### src/rtl/fifo_rd_stream.sv
// fifo_rd_stream: drains a synchronous FIFO into a valid/ready stream via a 3-entry prefetch buffer
// Ports: clk, rst (sync, active-high); fifo_empty/fifo_dout in, fifo_rd_en out (FIFO read side);
//        m_valid/m_data out, m_ready in (stream); flush in; busy out;
//        beat_cnt out (16-bit accepted-beat count) only when FIFO_RD_STREAM_CNT_EN is defined.
module fifo_rd_stream #(
  parameter int DW = 8
) (
  input  logic          clk,
  input  logic          rst,
  input  logic          fifo_empty,
  input  logic [DW-1:0] fifo_dout,
  output logic          fifo_rd_en,
  output logic          m_valid,
  output logic [DW-1:0] m_data,
  input  logic          m_ready,
  input  logic          flush,
  output logic          busy
`ifdef FIFO_RD_STREAM_CNT_EN
  ,
  output logic [15:0]   beat_cnt
`endif
);
  typedef enum logic [1:0] {IDLE, STREAM, FLUSH} state_t;
  state_t        r_state;
  logic [1:0]    r_occ, r_wptr, r_rptr;
  logic          r_pending, r_discard;
  logic [DW-1:0] r_buf [3];
  logic          w_push, w_pop;
  logic [1:0]    w_wptr_nx, w_rptr_nx;
  assign w_push     = r_pending && !r_discard && !flush;
  assign w_pop      = m_valid && m_ready;
  assign w_wptr_nx  = (r_wptr == 2'd2) ? 2'd0 : r_wptr + 2'd1;
  assign w_rptr_nx  = (r_rptr == 2'd2) ? 2'd0 : r_rptr + 2'd1;
  // counting the in-flight read keeps the buffer from overflowing without looking at m_ready
  assign fifo_rd_en = !rst && !flush && !fifo_empty && (({1'b0, r_occ} + {2'b0, r_pending}) < 3'd3);
  assign m_valid    = (r_occ != 2'd0) && !r_discard;
  assign m_data     = r_buf[r_rptr];
  assign busy       = (r_occ != 2'd0) || r_pending || r_discard;
  always_ff @(posedge clk) begin
    if (rst) begin
      r_state   <= IDLE;
      r_occ     <= '0;
      r_wptr    <= '0;
      r_rptr    <= '0;
      r_pending <= 1'b0;
      r_discard <= 1'b0;
      for (int i = 0; i < 3; i++) r_buf[i] <= '0;
    end else begin
      r_pending <= fifo_rd_en;
      if (flush) begin
        r_occ  <= '0;
        r_wptr <= '0;
        r_rptr <= '0;
        if (r_state != FLUSH) r_discard <= r_pending;
      end else begin
        if (w_push) r_buf[r_wptr] <= fifo_dout;
        if (w_push) r_wptr <= w_wptr_nx;
        if (w_pop) r_rptr <= w_rptr_nx;
        r_occ     <= r_occ + {1'b0, w_push} - {1'b0, w_pop};
        r_discard <= 1'b0;
      end
      r_state <= flush ? FLUSH :
                 (r_state == FLUSH) ? (r_discard ? FLUSH : IDLE) :
                 (fifo_rd_en || r_pending || r_occ != 2'd0) ? STREAM : IDLE;
    end
  end
`ifdef FIFO_RD_STREAM_CNT_EN
  logic [15:0] r_cnt;
  always_ff @(posedge clk) r_cnt <= rst ? 16'd0 : r_cnt + {15'd0, w_pop};
  assign beat_cnt = r_cnt;
`endif
endmodule

### config.mk
export PLATFORM = asap7
export DESIGN_NAME = fifo_rd_stream
export DESIGN_NICKNAME = d
export VERILOG_FILES = /design/src/rtl/fifo_rd_stream.sv
export SDC_FILE = /design/constraint.sdc
export NUM_CORES = 1
export LEC_CHECK = 0
export BUFFER_PORTS_ARGS = -buffer_cell BUFx2_ASAP7_75t_R
export CORE_UTILIZATION = 55
export CORNER = TC
export CTS_CLUSTER_SIZE = 14
export DETAILED_ROUTE_END_ITERATION = 7
export MAX_ROUTING_LAYER = M5
export PLACE_DENSITY_LB_ADDON = 0.1
export RECOVER_POWER = 25
export SETUP_SLACK_MARGIN = 2.0
export SYNTH_ARGS = -nofsm -noshare
export SYNTH_HDL_FRONTEND = slang
export SYNTH_SLANG_ARGS = --single-unit
### constraint.sdc
# times in ps, capacitances in fF
create_clock -name clk -period 330 [get_ports clk]
set_input_delay 49.5 -clock clk [delete_from_list [all_inputs] [get_ports clk]]
set_output_delay 49.5 -clock clk [all_outputs]
set_load 0.5 [all_outputs]
# --- Word level (Yosys, flattened, before mapping) ---
# Memory sizes are Yosys's and may differ from the RTL's. A register that Yosys moved wholly into a read port is not among the register bits.
# Index checks and enable logic that the tools add are counted.
word_totals:
  register_bits: 10
  ram_bits: 24
  in_bits: 13
  wordCells: 55
  memories: 1
op_classes:
  addsub: 5
  n_lt_le_gt_ge: 1
  n_eq_ne: 4
  n_mux: 17
  bitwise: 1
  reduce_logical: 19
memory_table:
  columns: ["memory", "depth", "width", "rd", "rd_ports_with_merged_regs", "write_ports", "line", "text"]
  rows:
  - ["r_buf", 3, 8, 1, 1, 3, "27", "logic [DW-1:0] r_buf [3];"]
ops:
  columns: ["operator", "count"]
  rows:
  - ["$mux W2", 8]
  - ["$mux W1", 8]
  - ["$mux W8", 1]
  - ["$reduce_or A8 Y1", 1]
  - ["$logic_and A1 B1 Y1", 7]
  - ["$eq A2 B2 Y1 const B", 3]
  - ["$add A2 B1 Y2 const B", 2]
  - ["$logic_not A1 Y1", 4]
  - ["$logic_or A1 B1 Y1", 4]
  - ["$reduce_or A2 Y1", 2]
  - ["$add A2 B1 Y3", 1]
  - ["$lt A3 B2 Y1 const B", 1]
  - ["$add A2 B1 Y2", 1]
  - ["$ne A2 B2 Y1 const B", 1]
  - ["$reduce_bool A2 Y1", 1]
  - ["$sub A2 B1 Y2", 1]
  - ["$not A1 Y1", 1]

# --- Longest topological paths before layout ---
# Gate-level depths: netlist of the first run.
logic_depth:
  ltp_word: 9
  mapped_depth: 7
  depth_no_buf: 4

# --- Worst setup path before layout of the first run ---
# OpenSTA, ideal clock, no wires.
synth_path:
  kind: "input to register"
  start: "input rst"
  end: "memory r_buf[2][5]"
  arrival_ps: 218.9
  required_ps: 312.5
  setup_slack_ps: 93.6
  cell_stages: 7
  path_buffers: 3
  cell_sequence: "BUFx6f OR2x6 OR5x1 BUFx6f BUFx12f OAI21x1 OA21x2"
synth_rtl:
  columns: ["item", "line", "text"]
  rows:
  - ["start: declaration", "9", "input logic rst,"]
  - ["end: declaration", "27", null]

==> results by group, run 1 <==
Clock network
  • Number of gates resized after CTS: 0
  • Worst skew pair latency: 56 ps
  • Number of setup buffers added after CTS: 0
  • CTS root buf: BUFx2_ASAP7_75t_R
  • Clock slew seen by the registers of the worst setup and hold paths: 40 ps
  • CTS H-Tree Depth: 2
  • CTS Buf Count: 5
  • Sinks on Clock Net: 44
  • Number of hold buffers added after CTS: 0
  • Clock tree from TritonCTS: built
  • Clock Tree Buf Depth: 2

Detailed routing
  • Vias per cell: 6.21
  • Detail Route Antenna Nets: 0
  • M4 wirelength from detailed routing: 24 µm
  • Detailed Routing Iterations Pass 1: 3
  • WL M2: 200 µm
  • Detailed-routed wire length on M3: 246 µm
  • Number of DRC violations after detailed routing: 0
  • Routed len/inst: 1.56 µm
  • Iter 0 DRT Violations: 34
  • Final WL: 483 µm
  • Number of vias after detailed routing: 1926

Timing
  • Tcrit/Tclk final: 0.958
  • Final-report setup violation count: 0
  • Transition at the pin with the smallest max-transition slack: 138 ps
  • Maximum clock rate: 3.16 GHz
  • Tightest slew margin relative to the limit: 0.568
  • Shortest clock period the worst path allows after layout: 316 ps
  • RSZ-0062 raised after global routing: false
  • Endpoints failing hold: 0
  • Final Skew: 6.21 ps
  • Final-report max-slew violation count: 0
  • Sum of negative setup slack: 0 ps

Logic synthesis
  • Post-synth top area cell: DFFHQNx1_ASAP7_75t_R
  • Top-area cell type share of the netlist area: 0.427
  • Portion of the post-synthesis area used by sequential elements: 0.427
  • Post-Synthesis Net Count: 243
  • List of most frequent post-synthesis cells: 44 x DFFHQNx1_ASAP7_75t_R, 37 x INVx1_ASAP7_75t_R, 21 x OA21x2_ASAP7_75t_R
  • Average footprint of a synthesized cell: 0.131 µm²
  • Synth area leaders: DFFHQNx1_ASAP7_75t_R 43%, OA21x2_ASAP7_75t_R 7.1%, AO22x1_ASAP7_75t_R 7.0%
  • Count of warnings emitted by yosys: 1
  • Post-synthesis cell type count: 24
  • Combined area of all synthesized cells: 30.1 µm²
  • Post-synth top flop: DFFHQNx1_ASAP7_75t_R
  • Post-synthesis register bit count: 44
  • Proportion of synthesized flip-flops having asynchronous set or reset: 0
  • Most repeated cell in the gate-level netlist after synthesis: DFFHQNx1_ASAP7_75t_R
  • Mapped Cells: 230

Critical path
  • Slowest cell delay on critical path: 57 ps
  • Crit end category: primary output
  • Reg-to-reg endpoint: r_buf[3][5]
  • Number of stages on the worst setup path: 5
  • Critical Setup Path Class: flop to primary output
  • Critical register-to-register path startpoint: r_discard
  • Kind of launch point of the worst setup path: flop
  • WP data arrival: 267 ps
  • Cell class contributing the biggest share of worst-path delay: buffers and inverters
  • Cell Chain, Critical Path: BUFx3 > NAND2x1 > OA211x2 > AO21x1 > BUFx2
  • Depth of the worst register-to-register path: 4
  • Endpoint required time on the critical path: 281 ps
  • Critical path fanouts, max: 32
  • Worst path buffer plus inverter count: 2
  • Slowest stage cell on the critical path: DFFHQNx1_ASAP7_75t_R
  • Capturing element of the worst setup path: m_data[2]
  • Reg-to-reg slack, setup: 78 ps

Pwr
  • Pwr dens: 7850 mW/mm²
  • Peak ir drop on the vdd network: 0.00169 V
  • Leakage dissipation: 30.8 nW

Finish
  • Final standard cell area without fillers: 33.0 µm²
  • Filler-free cell count of the finished design: 310
  • Nets: 268
  • Utilization after layout: 0.615
  • Share of final-layout standard cells stronger than drive strength 1: 0.301
  • Area growth from synthesis to layout: 9.55%
  • Antenna diode count: 0

Floorplanning
  • Height of the chip: 9.40 µm
  • Top Ports: 24
  • Core Area: 53.5 µm²
  • X dimension of the die: 9.40 µm
  • Die area: 88.3 µm²
  • Total number of placement rows: 27
  • Initial cell density of the core: 0.562

Placed design
  • Area after DPL: 32.3 µm²
  • Detailed-placement wirelength estimate: 338 µm
  • Post-Place Cells: 302
  • Number of buffers added on ports: 23
  • Routability congestion estimate: 0.546

Job
  • # Max-Cap Violations: 0

Hold path
  • Worst min-delay path category: input port to flop

Global routing
  • Total Routing Usage GR: 0.0940
  • Global-route wire length before repair: 805 µm
  • Total congestion overflow after global routing: 0
  • Maximum number of pins on one net before global-route repair: 33
  • Via count of the first global-routing pass: 1848

Outcome
  • Outcome: completed
==> placed cells by master, fill, tap and decap left out <==
cell / synthesis / layout
AOI21x1_ASAP7_75t_R: 4 / 4
OAI21x1_ASAP7_75t_R: 10 / 10
OR4x1_ASAP7_75t_R: 2 / 2
OR3x1_ASAP7_75t_R: 2 / 2
OA211x2_ASAP7_75t_R: 9 / 9
BUFx3_ASAP7_75t_R: 0 / 6
AND2x2_ASAP7_75t_R: 5 / 5
OR2x6_ASAP7_75t_R: 1 / 1
INVx3_ASAP7_75t_R: 0 / 1
OR5x1_ASAP7_75t_R: 2 / 2
AND4x1_ASAP7_75t_R: 2 / 2
NOR2x1_ASAP7_75t_R: 12 / 12
AO22x1_ASAP7_75t_R: 16 / 16
DFFHQNx1_ASAP7_75t_R: 44 / 44
NAND2x1_ASAP7_75t_R: 18 / 18
OR2x2_ASAP7_75t_R: 1 / 1
AO221x2_ASAP7_75t_R: 1 / 1
AO21x1_ASAP7_75t_R: 19 / 19
INVx5_ASAP7_75t_R: 0 / 1
AND3x1_ASAP7_75t_R: 10 / 10
BUFx2_ASAP7_75t_R: 5 / 30
INVx1_ASAP7_75t_R: 37 / 37
OA21x2_ASAP7_75t_R: 21 / 21
BUFx4f_ASAP7_75t_R: 2 / 1
NAND3x1_ASAP7_75t_R: 1 / 1
==> state kept, by name (all words and copies together), names as in the netlist, named ones only <==
| register | cells |
|---|---|
| r_buf | 32 |
| r_discard | 1 |
| r_occ | 2 |
| r_pending | 1 |
| r_rptr | 2 |
| r_state | 2 |
| r_wptr | 2 |
==> per-stage QoR <==
| step | power (mW) | hold WS, ps | setup slack (ps) |
|---|---|---|---|
| after floorplan | 0.182 | 56.6 | 93.6 |
| after global placement | 0.188 | 65.6 | 57.2 |
| after detailed placement | 0.188 | 65.4 | 54.6 |
| after CTS | 0.260 | 8.31 | 13.4 |
| after global routing | 0.265 | 6.21 | 3.45 |
| final | 0.259 | 8.92 | 13.8 |
==> worst register-to-register path: cells and delay by family, from the launching register on <==
family | cells | stage delay (ps)
AND/OR/NAND/NOR | 2 | 129
flip-flops | 1 | 61
buffers and inverters | 1 | 26
AO/OA/AOI/OAI | 1 | 25
==> how the worst min path moves through the flow <==
stage	endpoint	slack, ps	start	depth (start not counted)
6_report	r_pending	9	fifo_empty	3
5_1_grt	r_buf[1][7]	6	fifo_dout[7]	2
4_1_cts	r_pending	8	fifo_empty	3
3_5_place_dp	r_buf[3][5]	65	r_buf[3][5]	2
3_3_place_gp	r_buf[0][2]	66	r_buf[0][2]	2
2_1_floorplan	r_buf[0][0]	57	fifo_dout[0]	1
==> final cells by class <==
type                    count  area [µm²]
well taps                  54        1.57
clock inverters             2       0.175
flip-flops and latches     44        12.8
multi-input cells         136        13.9
fillers                   308        20.6
repair buffers             31        2.35
clock buffers               6       0.481
inverters                  37        1.62
==> per-layer routing <==
metal,global-route usage,share of wire,up-vias
M1,-,-,823
M2,0.152,0.41,1030
M3,0.152,0.51,55
M4,0.0242,0.050,18
M5,0.0209,0.025,0
M6,-,0,0
M7,-,0,-
==> kinds of logic (layout without fill, tap and decap cells) <==
logic type | Yosys count | in the layout | synth area share
DFF | 44 | 44 | 0.427
AOI/OAI and AO/OA | 80 | 80 | 0.291
buffers and inverters | 50 | 76 | 0.111
and+or+nand+nor | 56 | 56 | 0.172
==> report_power, final <==
part | internal, mW | switching, mW
clock | 0.0243 | 0.0534
combinational | 0.00957 | 0.0106
sequential | 0.159 | 0.00170
total | 0.193 | 0.0657
(Power assumes the default switching activity.)
==> run 2: changes to the inputs <==
==> constraint.sdc (replaced) <==
# times in ps, capacitances in fF
create_clock -name clk -period 300 [get_ports clk]
set_input_delay 45 -clock clk [delete_from_list [all_inputs] [get_ports clk]]
set_output_delay 45 -clock clk [all_outputs]
set_load 0.5 [all_outputs]
==> results by group, run 2 (synthesis gave the netlist of run 1 again) <==
Placed design
  • Routability congestion estimate: 0.545
  • Post-Place Cells: 300
  • Number of buffers added on ports: 23
  • Detailed-placement wirelength estimate: 333 µm

Critical path
  • Reg-to-reg endpoint: r_buf[0][6]
  • Critical path fanouts, max: 32
  • Depth of the worst register-to-register path: 4
  • Critical Setup Path Class: flop to primary output
  • Reg-to-reg slack, setup: 66 ps
  • Kind of launch point of the worst setup path: flop
  • Critical register-to-register path startpoint: r_pending
  • WP data arrival: 252 ps
  • Crit end category: primary output
  • Endpoint required time on the critical path: 255 ps

Finish
  • Area of all sequential standard cells: 12.8 µm²
  • Filler-free cell count of the finished design: 308
  • Nets: 266
  • Most used cells in the layout excluding fill and tap cells: 44 x DFFHQNx1_ASAP7_75t_R, 37 x INVx1_ASAP7_75t_R, 30 x BUFx2_ASAP7_75t_R, 21 x OA21x2_ASAP7_75t_R, 19 x AO21x1_ASAP7_75t_R
  • Largest register FFs: 32
  • Share of final-layout standard cells stronger than drive strength 1: 0.303
  • Area growth from synthesis to layout: 9.98%
  • Commonest non-fill, non-tap cell in the layout: DFFHQNx1_ASAP7_75t_R
  • Layout fillers: 337
  • Multi-input gate area in the final layout: 14.0 µm²
  • Register with the most flip-flops: r_buf
  • Antenna diode count: 0

Timing
  • Final-report max-slew violation count: 0
  • Final Skew: 5.52 ps
  • Endpoints failing hold: 0
  • Transition at the pin with the smallest max-transition slack: 71.2 ps
  • Shortest clock period the worst path allows after layout: 297 ps
  • Final-report setup violation count: 0
  • Tcrit/Tclk final: 0.989
  • Maximum clock rate: 3.37 GHz
  • Tightest slew margin relative to the limit: 0.778
  • RSZ-0062 raised after global routing: false
  • Sum of negative setup slack: 0 ps

Detailed routing
  • Detail Route Antenna Nets: 0
  • Final WL: 478 µm
  • Number of vias after detailed routing: 1910
  • WL M2: 192 µm
  • Iter 0 DRT Violations: 26
  • Highest metal layer with signal wires: M5
  • Vias per cell: 6.20
  • Detailed-routed wire length on M3: 243 µm
  • Number of DRC violations after detailed routing: 0
  • Detailed Routing Iterations Pass 1: 2
  • Routed len/inst: 1.55 µm
  • M4 wirelength from detailed routing: 27 µm

Outcome
  • Outcome: completed

Hold path
  • Worst min-delay path category: input port to flop
  • Cell count of the worst hold path: 2
  • Endpoint of the worst hold-timing path: r_buf[0][1]
  • Hold Path Origin: fifo_dout[1]

Clock network
  • Clock slew seen by the registers of the worst setup and hold paths: 41 ps
  • CTS H-Tree Depth: 2
  • Worst skew pair latency: 55 ps
  • CTS Buf Count: 5
  • CTS root buf: BUFx2_ASAP7_75t_R
  • Clock tree from TritonCTS: built
  • Clock Tree Buf Depth: 2
  • Sinks on Clock Net: 44

Global routing
  • Total congestion overflow after global routing: 0
  • Maximum number of pins on one net before global-route repair: 33
  • Via count of the first global-routing pass: 1898
  • Total Routing Usage GR: 0.0937
  • Global-route wire length before repair: 804 µm

Floorplanning
  • Top Ports: 24
  • Initial cell density of the core: 0.562
  • Core Area: 53.5 µm²
  • Total number of placement rows: 27
  • Die area: 88.3 µm²
  • Height of the chip: 9.40 µm
  • X dimension of the die: 9.40 µm

Pwr
  • Pwr dens: 8760 mW/mm²
  • Leakage dissipation: 31.2 nW
  • Peak ir drop on the vdd network: 0.00174 V

Job
  • # Max-Cap Violations: 0
run 2: final cells by class:
class | count | share of cell area
multi-input combinational | 136 | 0.424
sequential | 44 | 0.388
timing repair buffer | 29 | 0.0696
inverter | 37 | 0.0489
tap | 54 | 0.0476
clock buffer | 7 | 0.0194
clock inverter | 1 | 0.00220
run 2: worst max-delay path: stages (launching register included):
cell,delay [ps]
DFFHQNx1_ASAP7_75t_R,60
BUFx10_ASAP7_75t_R,32
NAND2x1_ASAP7_75t_R,14
OA211x2_ASAP7_75t_R,37
AO21x1_ASAP7_75t_R,22
BUFx2_ASAP7_75t_R,18
run 2: metal layers:
layer  vias up  track usage
M7           -            -
M6           0            -
M2        1018        0.150
M5           0       0.0219
M3          57        0.154
M4          16       0.0224
M1         819            -
run 2: power breakdown:
group	internal, mW	leakage (nW)	total [mW]	switching (mW)
clock network	0.0356	0.793	0.0909	0.0553
logic	0.0104	20.8	0.0215	0.0111
registers	0.175	9.65	0.177	0.00225
run 2: how the worst max path moves through the flow:
| stage | to | slack, ps | cells past startpoint | start |
|---|---|---|---|---|
| final | m_data[3] | 3 | 5 | flop |
| after floorplan | r_buf[2][5] | 64 | 7 | r_discard |
| after CTS | m_data[0] | 6 | 5 | flop |
| after global placement | r_buf[3][5] | 60 | 6 | flush |
| after global routing | m_data[3] | 2 | 5 | flop |
| after detailed placement | r_buf[3][6] | 59 | 6 | flush |
run 2: repair_timing:
| item | 4_1_cts | 5_1_grt |
|---|---|---|
| gates resized for setup | 0 | 3 |
| hold buffers | 0 | 0 |
| setup buffers | 0 | 0 |
| endpoints found under the setup margin | 0 | 6 |
run 2: metrics by stage:
step | cell area, µm² | setup WS (ps) | utilization | hold slack [ps] | total power [mW]
CTS | 32.9 | 6.24 | 0.615 | 4.67 | 0.292
finish | 33.1 | 3.33 | 0.618 | 6.68 | 0.290
global placement | 32.2 | 60.3 | 0.602 | 65.9 | 0.207
floorplan | 30.1 | 64.1 | - | 52.1 | 0.200
global route | 33.1 | 2.23 | 0.618 | 2.79 | 0.297
detailed placement | 32.2 | 58.6 | 0.602 | 65.5 | 0.207
==> run 3: changes to the inputs <==
--- a/config.mk
+++ b/config.mk
@@ -6,7 +6,7 @@
 export NUM_CORES = 1
 export LEC_CHECK = 0
 export BUFFER_PORTS_ARGS = -buffer_cell BUFx2_ASAP7_75t_R
-export CORE_UTILIZATION = 55
+export CORE_UTILIZATION = 53
 export CORNER = TC
 export CTS_CLUSTER_SIZE = 14
 export DETAILED_ROUTE_END_ITERATION = 7
==> constraint.sdc (replaced) <==
# times in ps, capacitances in fF
create_clock -name clk -period 270 [get_ports clk]
set_input_delay 40.5 -clock clk [delete_from_list [all_inputs] [get_ports clk]]
set_output_delay 40.5 -clock clk [all_outputs]
set_load 0.5 [all_outputs]
==> results by group, run 3 (synthesis gave the netlist of run 1 again) <==
Outcome
  • Outcome: finished with violations
  • Violations in the final reports: negative setup slack

Timing
  • Tcrit/Tclk final: 1.05
  • Final Skew: 4.89 ps
  • RSZ-0062 raised after global routing: true
  • Hold Slack: 4.51 ps
  • Endpoints failing hold: 0
  • Shortest clock period the worst path allows after layout: 284 ps
  • Tightest slew margin relative to the limit: 0.794
  • Final-report max-slew violation count: 0
  • Sum of negative setup slack: -95.8 ps
  • Final-report setup violation count: 8
  • Worst path setup slack after routing: -13.6 ps
  • Maximum clock rate: 3.53 GHz
  • Transition at the pin with the smallest max-transition slack: 65.9 ps

Detailed routing
  • Iter 0 DRT Violations: 9
  • Detailed Routing Iterations Pass 1: 3
  • Detail Route Antenna Nets: 0
  • Number of vias after detailed routing: 1897
  • WL M2: 209 µm
  • Routed len/inst: 1.52 µm
  • Detailed-routed wire length on M3: 226 µm
  • M4 wirelength from detailed routing: 25 µm
  • Final WL: 474 µm
  • Vias per cell: 6.08
  • Number of DRC violations after detailed routing: 0

Floorplanning
  • Total number of placement rows: 27
  • X dimension of the die: 9.53 µm
  • Height of the chip: 9.53 µm
  • Core Area: 54.7 µm²
  • Die area: 90.9 µm²
  • Top Ports: 24
  • Initial cell density of the core: 0.550

Global routing
  • Via count of the first global-routing pass: 1791
  • Global-route wire length before repair: 782 µm
  • Total Routing Usage GR: 0.0904
  • Total congestion overflow after global routing: 0
  • Maximum number of pins on one net before global-route repair: 33

Clock network
  • CTS Buf Count: 5
  • CTS root buf: BUFx2_ASAP7_75t_R
  • Clock Tree Buf Depth: 2
  • Sinks on Clock Net: 44
  • CTS H-Tree Depth: 2
  • Clock slew seen by the registers of the worst setup and hold paths: 38 ps
  • Worst skew pair latency: 54 ps
  • Clock tree from TritonCTS: built

Critical path
  • Kind of launch point of the worst setup path: flop
  • WP data arrival: 243 ps
  • Endpoint required time on the critical path: 230 ps
  • Critical path fanouts, max: 32
  • Critical Setup Path Class: flop to primary output
  • Crit end category: primary output

Finish
  • Layout fillers: 321
  • Largest register FFs: 32
  • Share of final-layout standard cells stronger than drive strength 1: 0.310
  • Nets: 270
  • Register with the most flip-flops: r_buf
  • Most used cells in the layout excluding fill and tap cells: 44 x DFFHQNx1_ASAP7_75t_R, 37 x INVx1_ASAP7_75t_R, 32 x BUFx2_ASAP7_75t_R, 21 x OA21x2_ASAP7_75t_R, 19 x AO21x1_ASAP7_75t_R
  • Commonest non-fill, non-tap cell in the layout: DFFHQNx1_ASAP7_75t_R
  • Area of all sequential standard cells: 12.8 µm²
  • Area growth from synthesis to layout: 10.6%
  • Multi-input gate area in the final layout: 14.0 µm²
  • Antenna diode count: 0

Pwr
  • Peak ir drop on the vdd network: 0.00293 V
  • Leakage dissipation: 31.5 nW
  • Total power draw: 0.314 mW
  • Pwr dens: 9450 mW/mm²

Placed design
  • Detailed-placement wirelength estimate: 336 µm
  • Number of buffers added on ports: 23
  • Routability congestion estimate: 0.551

Job
  • # Max-Cap Violations: 0

Hold path
  • Worst min-delay path category: input port to flop
run 3: power by group:
group,total (mW),switching (mW),leakage (nW),internal (mW)
Clock,0.0923,0.0595,0.614,0.0328
Sequential,0.197,0.00217,9.65,0.195
Combinational,0.0253,0.0129,21.2,0.0124
Total,0.314,0.0745,31.5,0.240
run 3: area by class of cell:
cell class,instances,area share
Multi-Input combinational cell,136,0.420
Sequential cell,44,0.386
Tap cell,54,0.0473
Clock buffer,8,0.0188
Inverter,37,0.0486
Timing Repair Buffer,33,0.0793
run 3: timing repair:
| item | in CTS | in global routing |
|---|---|---|
| setup buffers | 0 | 1 |
| setup endpoints to repair | 8 | 9 |
| hold endpoints to repair | 0 | 1 |
| hold buffers | 0 | 1 |
| gates resized for setup | 1 | 2 |
run 3: final timing paths:
path                                    from          end  slack (ps)  cells after the start
worst min register to register   r_buf[3][1]  r_buf[3][1]          64                      2
worst max-delay path                    flop    m_data[4]         -14                      5
worst max register to register     r_pending  r_buf[3][6]          45                      5
worst min-delay path            fifo_dout[4]  r_buf[1][4]           5                      2
run 3: critical path: stages (launching register included):
cell	delay, ps
DFFHQNx1_ASAP7_75t_R	60
BUFx10_ASAP7_75t_R	34
NAND2x1_ASAP7_75t_R	12
OA211x2_ASAP7_75t_R	36
AO21x1_ASAP7_75t_R	22
BUFx2_ASAP7_75t_R	18
run 3: layer usage:
metal / vias to the layer above / global-route usage / part of all wire
M7: - / - / 0
M6: 0 / - / 0
M5: 0 / 0.0192 / 0.025
M4: 14 / 0.0225 / 0.053
M3: 56 / 0.138 / 0.48
M2: 1000 / 0.158 / 0.44
M1: 827 / - / -
run 3: metrics by stage:
stage / utilization / std cells / worst slack (ps) / area (µm²)
floorplan: - / 230 / 34.1 / 30.1
global placement: 0.592 / 302 / 34.7 / 32.4
detailed placement: 0.592 / 302 / 32.3 / 32.4
CTS: 0.604 / 310 / -13.6 / 33.1
global route: 0.608 / 312 / -26.0 / 33.3
finish: 0.608 / 312 / -13.6 / 33.3
